[src/rtl/sincos_cordic_iter.sv]
// Iterative CORDIC sine/cosine, one micro-rotation per enabled clock, valid/ready on both sides.
// Define SINCOS_QUADRANT_FOLD_EN to accept [-pi, pi); otherwise angles are clamped to +/-pi/2.
module sincos_cordic_iter #(
    parameter int WIDTH = 21,
    parameter int FRAC  = 16,
    parameter int ITER  = 16
) (
    input  logic                    clk,
    input  logic                    rst,
    input  logic                    en,
    input  logic                    in_valid,
    output logic                    in_ready,
    input  logic signed [WIDTH-1:0] angle,
    output logic                    out_valid,
    input  logic                    out_ready,
    output logic signed [WIDTH-1:0] sin,
    output logic signed [WIDTH-1:0] cos
);
    localparam int ZW = WIDTH + 2;
    localparam int F2 = FRAC + 2;
    localparam int IW = (ITER > 1) ? $clog2(ITER) : 1;
    localparam longint unsigned PI_Q60  = 64'h3243F6A8885A308D;
    localparam longint unsigned PI4_Q60 = 64'h0C90FDAA22168C23;

    // Round a Q.60 constant to nearest at f fraction bits.
    function automatic longint unsigned rnd_q60(input longint unsigned v, input int unsigned f);
        return ((v >> (59 - f)) + 64'd1) >> 1;
    endfunction

    // atan(2^-n) in Q.60 via the alternating Taylor series (n >= 1 converges quickly).
    function automatic longint unsigned atan_q60(input int unsigned n);
        longint unsigned acc;
        longint unsigned term;
        int unsigned     e;
        if (n == 0) return PI4_Q60;
        acc = '0;
        for (int unsigned k = 0; k < 40; k++) begin
            e = n * (2 * k + 1);
            if (e <= 60) begin
                term = (64'd1 << (60 - e)) / 64'(2 * k + 1);
                if (k % 2 == 0) acc = acc + term;
                else            acc = acc - term;
            end
        end
        return acc;
    endfunction

    localparam logic signed [ZW-1:0]    K_Z   = ZW'((((64'd6072529350 << (F2 + 1)) / 64'd10000000000) + 64'd1) >> 1);
    localparam logic signed [ZW-1:0]    HPI_Z = ZW'(rnd_q60(PI_Q60 >> 1, F2));
    localparam logic signed [ZW-1:0]    PI_Z  = ZW'(rnd_q60(PI_Q60, F2));
    localparam logic signed [WIDTH-1:0] HPI_A = WIDTH'(rnd_q60(PI_Q60 >> 1, FRAC));
    localparam logic signed [ZW:0]      RND   = 2;
    localparam logic signed [ZW:0]      SMAX  = {4'b0000, {(WIDTH-1){1'b1}}};
    localparam logic signed [ZW:0]      SMIN  = {4'b1111, {(WIDTH-1){1'b0}}};

    typedef enum logic [1:0] {IDLE, ROT, FIX, DONE} state_t;

    state_t                 state;
    logic signed [ZW-1:0]   x, y, z;
    logic        [IW-1:0]   i;
    logic signed [ZW-1:0]   xs, ys, ang_z, z_load;
    logic signed [ZW-1:0]   atan_tab [ITER];
    logic                   neg_fix;

    for (genvar g = 0; g < ITER; g++) begin : g_atan
        assign atan_tab[g] = ZW'(rnd_q60(atan_q60(g), F2));
    end

    assign ang_z     = {angle, 2'b00};
    assign xs        = x >>> i;
    assign ys        = y >>> i;
    assign in_ready  = (state == IDLE);
    assign out_valid = (state == DONE);

`ifdef SINCOS_QUADRANT_FOLD_EN
    logic fold, fold_load;
    always_comb begin
        z_load    = ang_z;
        fold_load = 1'b0;
        if (angle > HPI_A) begin
            z_load    = ang_z - PI_Z;
            fold_load = 1'b1;
        end else if (angle < -HPI_A) begin
            z_load    = ang_z + PI_Z;
            fold_load = 1'b1;
        end
    end
    assign neg_fix = fold;
`else
    always_comb begin
        z_load = ang_z;
        if (angle > HPI_A)       z_load = HPI_Z;
        else if (angle < -HPI_A) z_load = -HPI_Z;
    end
    assign neg_fix = 1'b0;
`endif

    // Optional negation, drop the 2 guard bits with round-half-up, clip to WIDTH.
    function automatic logic signed [WIDTH-1:0] round_sat(input logic signed [ZW-1:0] v, input logic neg);
        logic signed [ZW:0] e;
        logic signed [ZW:0] r;
        e = {v[ZW-1], v};
        if (neg) e = -e;
        r = (e + RND) >>> 2;
        if (r > SMAX)      return SMAX[WIDTH-1:0];
        else if (r < SMIN) return SMIN[WIDTH-1:0];
        return r[WIDTH-1:0];
    endfunction

    always_ff @(posedge clk or negedge rst) begin
        if (!rst) begin
            state <= IDLE;
            x     <= '0;
            y     <= '0;
            z     <= '0;
            i     <= '0;
            sin   <= '0;
            cos   <= '0;
`ifdef SINCOS_QUADRANT_FOLD_EN
            fold  <= 1'b0;
`endif
        end else if (en) begin
            case (state)
                IDLE: if (in_valid) begin
                    x     <= K_Z;
                    y     <= '0;
                    z     <= z_load;
                    i     <= '0;
`ifdef SINCOS_QUADRANT_FOLD_EN
                    fold  <= fold_load;
`endif
                    state <= ROT;
                end
                ROT: begin
                    if (z[ZW-1]) begin
                        x <= x + ys;
                        y <= y - xs;
                        z <= z + atan_tab[i];
                    end else begin
                        x <= x - ys;
                        y <= y + xs;
                        z <= z - atan_tab[i];
                    end
                    i <= i + 1'b1;
                    if (i == IW'(ITER - 1)) state <= FIX;
                end
                FIX: begin
                    sin   <= round_sat(y, neg_fix);
                    cos   <= round_sat(x, neg_fix);
                    state <= DONE;
                end
                DONE: if (out_ready) state <= IDLE;
                default: state <= IDLE;
            endcase
        end
    end
endmodule

[config.mk]
export PLATFORM = ihp-sg13g2
export DESIGN_NAME = sincos_cordic_iter
export DESIGN_NICKNAME = d
export VERILOG_FILES = /design/src/rtl/sincos_cordic_iter.sv
export SDC_FILE = /design/constraint.sdc
export NUM_CORES = 1
export LEC_CHECK = 0
export BUFFER_PORTS_ARGS = -buffer_cell sg13g2_buf_4
export CAP_MARGIN = 10
export CORE_MARGIN = 17
export CORE_UTILIZATION = 31
export CTS_BUF_LIST = sg13g2_buf_8 sg13g2_buf_16
export CTS_CLUSTER_DIAMETER = 200
export DETAILED_ROUTE_END_ITERATION = 8
export GPL_TIMING_DRIVEN = 0
export PLACE_DENSITY = 0.57
export SLEW_MARGIN = 20
export SYNTH_ARGS = -nofsm -noshare
export SYNTH_HDL_FRONTEND = slang
export SYNTH_SLANG_ARGS = --single-unit
export TNS_END_PERCENT = 50
[constraint.sdc]
create_clock -name clk -period 4.19 [get_ports clk]
set_clock_uncertainty 0.2 [all_clocks]
set_input_delay 0.6285 -clock clk [delete_from_list [all_inputs] [get_ports clk]]
set_output_delay 0.6285 -clock clk [all_outputs]
set_load 0.02 [all_outputs]
==> results by group, run 1 <==
Routing
  – Drt first pass iters: 5
  – # DRC: 0
  – Final ANT Viol Nets: 0
  – Initial DRC count: 1,324
  – Post-DR vias/cell: 6.75
  – Top Metal Used: Metal5
  – Routed len/inst: 33.5 microns
  – Vias: 16,500
  – Metal3 routed WL: 37.7 mm
  – WL Metal2: 36.9 mm
  – Metal4 wire length: 6.61 mm
  – Final WL: 81.8 mm

Timing
  – RSZ-0062 raised after global routing: true
  – Pins over their fanout limit: 1
  – Fin worst setup slack: -0.0221 ns
  – Fmax: 237 MHz
  – Final Max Slew Viols: 0
  – Setup violations, final: 1
  – Period minus WS final: 4.21 ns
  – Endpoints failing hold: 0
  – Rel. slew slack: 0.827
  – Final period util: 1.01
  – Slew @ Worst Pin: 0.433 ns

Placed design
  – RD Place Congestion: 0.543
  – Inst Count DP: 2,242
  – Detailed Place HPWL: 64.0 mm
  – Place WS: -1.32 ns
  – Port Buffers: 68

GRT
  – Initial antenna violation count: 0
  – Largest net degree at the start of global routing: 17
  – Aggregate global routing overflow: 0
  – Vias in the first global route: 15,700
  – Global-route wire length before repair: 117 mm
  – Total track usage: 0.0982

Setup path
  – Worst setup SP type: flip-flop
  – CP peak stage delay: 0.22 ns
  – CP delay by family, top: buffers and inverters
  – Most frequent cell on the critical path: buf_1
  – Critical R2R Capture: y[22]$_DFFE_PN0P_
  – Worst-path fanout max: 8
  – Setup Crit Path Kind: reg2reg
  – R2R Path Start: i[0]$_DFFE_PN0P_
  – Levels on crit path: 30
  – Element type at the critical path end: flip-flop
  – Crit path to: y[22]$_DFFE_PN0P_
  – WP buf/inv: 11
  – Reg2reg path depth: 30
  – Worst Setup SP: i[0]$_DFFE_PN0P_
  – Setup slack, reg-to-reg: -0.02 ns
  – CP Data Required Time: 4.16 ns
  – CP max-delay cell: dfrbpq_2
  – Worst EP arrival: 4.18 ns

Floorplanning
  – Full die area: 0.105 sq mm
  – Initial Utilization: 0.313
  – Tapcell count: 0
  – Die span in x: 324 microns
  – # IOs: 70
  – DIE HEIGHT: 324 microns
  – Core Footprint: 0.0830 sq mm
  – Row count: 76

Synth
  – Yosys warning count: 1
  – Synthesized flop and latch total: 117
  – Area leader, netlist: dfrbpq_1
  – Top cell type's share of synthesized area: 0.220
  – Largest cells by area after synthesis: dfrbpq_1, mux4_1, o21ai_1, mux2_1, xnor2_1
  – Synth cell types: 41
  – Most common cell in the netlist: o21ai_1
  – Mean Syn Cell Area: 12.9 sq um
  – Post-synthesis cell count: 2,019
  – Synth Cell Area: 0.0260 sq mm
  – Syn Nets: 2,045
  – Top_reg_cell synth: dfrbpq_1
  – Synth cell count leaders: o21ai_1, nand2_1, buf_1
  – Sequential share of the synthesized area: 0.220

CTS
  – Clock Sinks: 117
  – Root Buffer Master: buf_16
  – CTS tree: built
  – CTS H-tree lvls: 5
  – Worst-Skew Late Latency: 0.30 ns
  – Total clock buffers created by CTS: 49
  – Clock transition at path regs: 0.02 ns
  – CTS max path bufs: 3

Flow run
  – Max_cap viols: 0

Min path
  – Type of the most critical hold path: reg2reg
  – Hold path start: sin[20]$_DFFE_PN0P_

Final layout
  – Finished Layout Cells: 2,438
  – Final nets: 2,455
  – Share of cells above drive strength 1: 0.156
  – Synthesis-to-finish area growth: 24.5%
  – Post-layout util: 0.390
  – Ant diodes: 0

Status
  – Outcome: finished with violations
  – Failing checks: fanout limit, setup timing
[placed cells by master, fill, tap and decap left out, types with 31 or more instances in the layout]
master,netlist,layout
nor2_1,137,130
xor2_1,33,33
nand2_1,173,170
a22oi_1,80,80
nand2b_1,38,37
xnor2_1,91,91
buf_4,27,102
buf_1,166,396
buf_2,77,109
o21ai_1,214,214
and2_1,50,49
a21oi_1,137,121
mux4_1,53,53
a21o_1,43,42
inv_1,128,138
nor3_1,68,57
nand3_1,67,67
dfrbpq_1,117,116
or2_1,31,31
buf_16,3,61
mux2_1,78,72
[timing repair]
item	CTS	global route
setup buffers	49	99
resized for setup	62	104
endpoints found under the setup margin	44	28
hold buffers	0	0
cloned	0	0
pin swaps	30	93
[logic make-up (layout without fill, tap and decap cells)]
family                    count (synthesis)  in the layout  synth area share
AOI/OAI and AO/OA                       511            511             0.197
xor gates and xnor gates                124            124            0.0692
buffers and inverters                   418            837             0.133
DFF                                     117            117             0.220
muxes                                   133            133             0.134
and+or+nand+nor                         716            716             0.246
[worst min path at each step]
stage	slack [ns]	cells after the start	endpoint
floorplan	0.07	2	z[9]$_DFFE_PN0P_
global placement	0.08	2	sin[15]$_DFFE_PN0P_
detailed placement	0.08	2	sin[17]$_DFFE_PN0P_
CTS	0.09	2	sin[20]$_DFFE_PN0P_
global route	0.11	2	sin[20]$_DFFE_PN0P_
finish	0.09	2	sin[20]$_DFFE_PN0P_
[sequential cells by signal (all words and copies together), names as in the netlist]
register	count
cos	21
z	23
i	4
state	2
x	23
sin	21
y	23
[worst reg2reg max path: cells and delay by family (launching register included)]
kind                   cells  stage delay [ns]
buffers and inverters     11             1.11
flip-flops                 1             0.22
multiplexers               3             0.55
XOR/XNOR                   1             0.14
AO/OA/AOI/OAI              8             1.05
AND/OR/NAND/NOR            7             0.80
[layout make-up]
type | count | area, sq um
fillers | 5349 | 50600
inverters | 132 | 742
clock buffers | 49 | 2220
multi-input cells | 1484 | 17100
flip-flops and latches | 117 | 5730
plain buffers | 277 | 2770
repair buffers | 368 | 3730
clock inverters | 11 | 59.9
[per-layer routing]
layer / track usage / up-vias
Metal1: - / 7913
Metal5: 0.00201 / -
Metal2: 0.219 / 7667
Metal4: 0.00910 / 32
Metal3: 0.168 / 853
[through the flow]
| step | instance area [sq um] | TNS, ns | hold slack, ns |
|---|---|---|---|
| 6_report | 32400 | -0.0221 | 0.0861 |
| 5_1_grt | 32400 | -1.26 | 0.106 |
| 4_1_cts | 31000 | 0 | 0.0885 |
| 3_5_place_dp | 28100 | -25.55 | 0.0811 |
| 3_3_place_gp | 27000 | -0.000925 | 0.0795 |
| 2_1_floorplan | 26000 | 0 | 0.0733 |
Power of run 1 is left out: the tool's default activity adds up to more than one toggle a clock period on the data nets, which glitch-free logic cannot reach.
==> run 2: changes to the inputs <==
--- a/config.mk
+++ b/config.mk
@@ -14,6 +14,7 @@
 export DETAILED_ROUTE_END_ITERATION = 8
 export GPL_TIMING_DRIVEN = 0
 export PLACE_DENSITY = 0.57
+export SETUP_SLACK_MARGIN = 0.4
 export SLEW_MARGIN = 20
 export SYNTH_ARGS = -nofsm -noshare
 export SYNTH_HDL_FRONTEND = slang
==> run 2 against run 1 <==
  * The run still ends with fanout limit, setup timing unresolved
  * Maximum frequency shrank 2.7%
  * Critical path depth increased by 2
  * Worst hold slack is essentially flat
  * Core utilization up 2.4 points
  * Critical path type unchanged
  * Largest cell class unchanged
  * Sequential cell count is the same
  * Non-clock buffer count grew 171
  * Critical endpoint is now y[20]$_DFFE_PN0P_
  * Register-to-register slack got worse by 0.12 ns
==> results by group, run 2 (same netlist as run 1, synthesis figures left out) <==
Setup path
  – Most frequent cell on the critical path: buf_2
  – CP Data Required Time: 4.17 ns
  – Worst EP arrival: 4.31 ns
  – Element type at the critical path end: flip-flop
  – CP max-delay cell: mux4_1
  – CP peak stage delay: 0.25 ns
  – Setup Crit Path Kind: reg2reg
  – Worst-path fanout max: 5
  – Worst setup SP type: flip-flop

GRT
  – Initial antenna violation count: 0
  – Largest net degree at the start of global routing: 17
  – Global-route wire length before repair: 121 mm
  – Aggregate global routing overflow: 0
  – Vias in the first global route: 16,300
  – Total track usage: 0.101

Final layout
  – Finished Layout Cells: 2,609
  – Largest regs: x (23), y (23), z (23)
  – Commonest non-fill, non-tap cell in the layout: buf_1
  – Ant diodes: 0
  – Final nets: 2,626
  – Commonest non-fill, non-tap cells in the layout: buf_1, o21ai_1, nand2_1, buf_2, inv_1
  – Share of cells above drive strength 1: 0.173
  – Synthesis-to-finish area growth: 32.0%

Floorplanning
  – DIE HEIGHT: 324 microns
  – Die span in x: 324 microns
  – Initial Utilization: 0.313
  – Row count: 76
  – Core Footprint: 0.0830 sq mm
  – Full die area: 0.105 sq mm
  – Tapcell count: 0
  – # IOs: 70

Flow run
  – Max_cap viols: 0

Routing
  – WL Metal2: 37.7 mm
  – # DRC: 0
  – Post-DR vias/cell: 6.65
  – Top Metal Used: Metal5
  – Initial DRC count: 1,395
  – Vias: 17,300
  – Metal3 routed WL: 37.7 mm
  – Drt first pass iters: 5
  – Final WL: 84.8 mm
  – Final ANT Viol Nets: 0
  – Metal4 wire length: 8.05 mm
  – Routed len/inst: 32.5 microns

Min path
  – Type of the most critical hold path: reg2reg

Placed design
  – Detailed Place HPWL: 64.0 mm
  – Port Buffers: 68
  – Inst Count DP: 2,242
  – RD Place Congestion: 0.543

Timing
  – Setup violations, final: 10
  – Final Max Slew Viols: 0
  – RSZ-0062 raised after global routing: true
  – Rel. slew slack: 0.835
  – Period minus WS final: 4.33 ns
  – Pins over their fanout limit: 1
  – Fin worst setup slack: -0.141 ns
  – Fmax: 231 MHz
  – Final period util: 1.03
  – Endpoints failing hold: 0
  – Slew @ Worst Pin: 0.413 ns

CTS
  – Root Buffer Master: buf_16
  – Worst-Skew Late Latency: 0.30 ns
  – Clock Sinks: 117
  – Clock transition at path regs: 0.02 ns
  – CTS max path bufs: 3
  – Total clock buffers created by CTS: 49
  – CTS H-tree lvls: 5
  – CTS tree: built

Status
  – Outcome: finished with violations
  – Failing checks: fanout limit, setup timing
## run 2: cell count changes in the layout (fill, tap and decap cells not counted), moves of 6 or more
| cell | before | now |
|---|---|---|
| buf_16 | 61 | 71 |
| buf_2 | 109 | 143 |
| nand2_2 | 4 | 10 |
| buf_8 | 26 | 39 |
| nand2_1 | 170 | 164 |
| buf_1 | 396 | 510 |
## run 2: final timing paths
kind | startpoint | endpoint | slack (ns) | cells after the start
min | sin[20]$_DFFE_PN0P_ | sin[20]$_DFFE_PN0P_ | 0.09 | 2
max in group asynchronous | rst | x[4]$_DFFE_PN0P_ | 2.35 | 6
min reg2reg | sin[20]$_DFFE_PN0P_ | sin[20]$_DFFE_PN0P_ | 0.09 | 2
max | i[0]$_DFFE_PN0P_ | y[20]$_DFFE_PN0P_ | -0.14 | 32
max reg2reg | i[0]$_DFFE_PN0P_ | y[20]$_DFFE_PN0P_ | -0.14 | 32
min in group asynchronous | rst | x[18]$_DFFE_PN0P_ | 0.65 | 3
## run 2: through the flow
step / hold WS, ns / setup WS (ns) / TNS, ns / util / cell area (sq um)
2_1_floorplan: 0.0733 / 0.638 / 0 / - / 26000
3_3_place_gp: 0.0795 / -0.000925 / -0.000925 / 0.325 / 27000
3_5_place_dp: 0.0811 / -1.32 / -25.55 / 0.339 / 28100
4_1_cts: 0.0885 / 0.182 / 0 / 0.394 / 32700
5_1_grt: 0.106 / -0.316 / -4.47 / 0.414 / 34300
6_report: 0.0860 / -0.141 / -0.751 / 0.414 / 34300
## run 2: per-layer routing
layer,vias up,track usage
Metal4,73,0.0128
Metal3,1024,0.168
Metal1,8274,-
Metal2,7971,0.226
Metal5,-,0.00444
## run 2: layout make-up
| class | count | area [sq um] |
|---|---|---|
| repair buffers | 530 | 5390 |
| inverters | 132 | 749 |
| flip-flops and latches | 117 | 5730 |
| multi-input cells | 1484 | 17200 |
| fillers | 5188 | 48700 |
| plain buffers | 286 | 3000 |
| clock buffers | 49 | 2220 |
| clock inverters | 11 | 59.9 |
## run 2: timing repair
action                                 in CTS  in global routing
setup buffers                             196                111
setup endpoints to repair                  59                 57
pin swaps                                  88                103
hold buffers                                0                  0
endpoints found under the hold margin       0                  0
gates cloned                                0                  0
resized for setup                         149                102
## run 2: worst max-delay path, delay by kind of cell, from the launching register on
kind | cells | cell delay, ns
AND/OR/NAND/NOR | 7 | 0.79
flip-flops | 1 | 0.20
buffers and inverters | 14 | 1.35
XOR/XNOR | 1 | 0.17
multiplexers | 2 | 0.44
AO/OA/AOI/OAI | 8 | 1.08
Power of run 2 is left out for the same reason.
==> run 3: changes to the inputs <==
--- a/config.mk
+++ b/config.mk
@@ -7,13 +7,15 @@
 export LEC_CHECK = 0
 export BUFFER_PORTS_ARGS = -buffer_cell sg13g2_buf_4
 export CAP_MARGIN = 10
+export CELL_PAD_IN_SITES_DETAIL_PLACEMENT = 1
+export CELL_PAD_IN_SITES_GLOBAL_PLACEMENT = 1
 export CORE_MARGIN = 17
 export CORE_UTILIZATION = 31
 export CTS_BUF_LIST = sg13g2_buf_8 sg13g2_buf_16
 export CTS_CLUSTER_DIAMETER = 200
 export DETAILED_ROUTE_END_ITERATION = 8
 export GPL_TIMING_DRIVEN = 0
-export PLACE_DENSITY = 0.57
+export PLACE_DENSITY = 0.67
 export SETUP_SLACK_MARGIN = 0.4
 export SLEW_MARGIN = 20
 export SYNTH_ARGS = -nofsm -noshare
==> run 3 against run 2 <==
  * The run still ends with fanout limit, setup timing unresolved
  * Routed wire length up 6.9%
  * Design area down 3.1%
  * Worst setup slack worse by 0.038 ns
  * Clock-buffer cell count unchanged
  * Sequential cell count unchanged
  * Maximum frequency shrank 0.87%
  * Core utilization decreased by 1.3 points
  * Critical endpoint is now y[17]$_DFFE_PN0P_
==> results by group, run 3 (same netlist as run 1, synthesis figures left out) <==
Status
  – Outcome: finished with violations
  – Failing checks: fanout limit, setup timing

Placed design
  – DP Area: 0.0281 sq mm
  – RD Place Congestion: 0.532
  – Detailed Place HPWL: 70.0 mm
  – Port Buffers: 68

CTS
  – CTS max path bufs: 3
  – CTS tree: built
  – Worst-Skew Late Latency: 0.31 ns
  – Total clock buffers created by CTS: 49
  – Clock transition at path regs: 0.02 ns
  – Clock Sinks: 117
  – Root Buffer Master: buf_16
  – Hold-fix buffers, CTS: 0
  – CTS H-tree lvls: 5

Timing
  – Rel. slew slack: 0.820
  – Setup TNS: -0.494 ns
  – Final period util: 1.04
  – Final Max Slew Viols: 0
  – Fin worst setup slack: -0.179 ns
  – Setup violations, final: 7
  – Final hold slack: 0.0881 ns
  – Endpoints failing hold: 0
  – Period minus WS final: 4.37 ns
  – Pins over their fanout limit: 1
  – Fmax: 229 MHz
  – RSZ-0062 raised after global routing: true
  – Slew @ Worst Pin: 0.452 ns

Final layout
  – Commonest non-fill, non-tap cells in the layout: buf_1, o21ai_1, nand2_1, buf_2, inv_1
  – Commonest non-fill, non-tap cell in the layout: buf_1
  – Post-layout util: 0.401
  – Ant diodes: 0
  – Synthesis-to-finish area growth: 28.0%
  – Fillers: 6,088
  – Fin area: 0.0333 sq mm
  – Largest regs: x (23), y (23), z (23)
  – Final nets: 2,533
  – Share of cells above drive strength 1: 0.178

Routing
  – Post-DR vias/cell: 6.71
  – Drt first pass iters: 5
  – Initial DRC count: 1,254
  – Final ANT Viol Nets: 0
  – Vias: 16,900
  – Routed len/inst: 36.0 microns
  – # DRC: 0
  – Final WL: 90.6 mm

Setup path
  – Worst EP arrival: 4.33 ns
  – Worst-path fanout max: 8
  – Most frequent cell on the critical path: buf_1
  – WP buf/inv: 22
  – CP Data Required Time: 4.15 ns
  – Worst setup SP type: flip-flop
  – Setup slack, reg-to-reg: -0.18 ns
  – CP peak stage delay: 0.22 ns
  – Setup Crit Path Kind: reg2reg
  – R2R Path Start: i[0]$_DFFE_PN0P_
  – Worst Setup SP: i[0]$_DFFE_PN0P_
  – CP delay by family, top: buffers and inverters
  – CP max-delay cell: mux4_1
  – Element type at the critical path end: flip-flop

Flow run
  – Max_cap viols: 0

GRT
  – Vias in the first global route: 16,900
  – Total track usage: 0.111
  – Largest net degree at the start of global routing: 17
  – Global-route wire length before repair: 131 mm
  – Aggregate global routing overflow: 0
  – Initial antenna violation count: 0

Floorplanning
  – Die span in x: 324 microns
  – Row count: 76
  – Full die area: 0.105 sq mm
  – DIE HEIGHT: 324 microns
  – # IOs: 70
  – Initial Utilization: 0.313
  – Tapcell count: 0
  – Core Footprint: 0.0830 sq mm

Min path
  – Type of the most critical hold path: reg2reg
  – Hold path start: sin[18]$_DFFE_PN0P_
[run 3: timing repair]
item                                   in CTS  in global routing
endpoints found under the hold margin       0                  0
pin swaps                                  89                 72
resized for setup                         166                 79
setup buffers                             149                 64
setup endpoints to repair                  62                 58
[run 3: area by class of cell]
type,count,area (sq um),area share
buffer,286,2950,0.0887
clock buffer,49,2220,0.0668
clock inverter,11,59.9,0.00180
inverter,132,742,0.0223
multi-input combinational,1484,17200,0.516
sequential,117,5730,0.172
timing repair buffer,437,4380,0.132
[run 3: per-layer routing]
metal	up-vias	GRT usage	wire length [microns]
Metal1	8080	-	-
Metal2	8114	0.253	43400
Metal3	650	0.183	40700
Metal4	45	0.0117	5850
Metal5	-	0.00207	636
[run 3: per-stage QoR]
stage	cells	setup slack, ns
floorplan	2019	0.638
global placement	2087	-0.0512
detailed placement	2243	-1.49
CTS	2452	0.106
global route	2516	-0.372
finish	2516	-0.179
[run 3: worst reg2reg max path, delay by kind of cell, from the launching register on]
kind,cells,stage delay [ns]
and+or+nand+nor,8,0.93
muxes,2,0.41
buffers and inverters,22,1.87
xor gates and xnor gates,2,0.27
DFF,1,0.20
AOI/OAI and AO/OA,4,0.36
[run 3: path summary, 6_finish.rpt]
check	depth (start not counted)	end
setup / recovery	38	y[17]$_DFFE_PN0P_
hold / removal	2	sin[18]$_DFFE_PN0P_
setup reg to reg	38	y[17]$_DFFE_PN0P_
hold reg to reg	2	sin[18]$_DFFE_PN0P_
max in group asynchronous	6	y[7]$_DFFE_PN0P_
min in group asynchronous	3	z[1]$_DFFE_PN0P_
Power of run 3 is left out for the same reason.
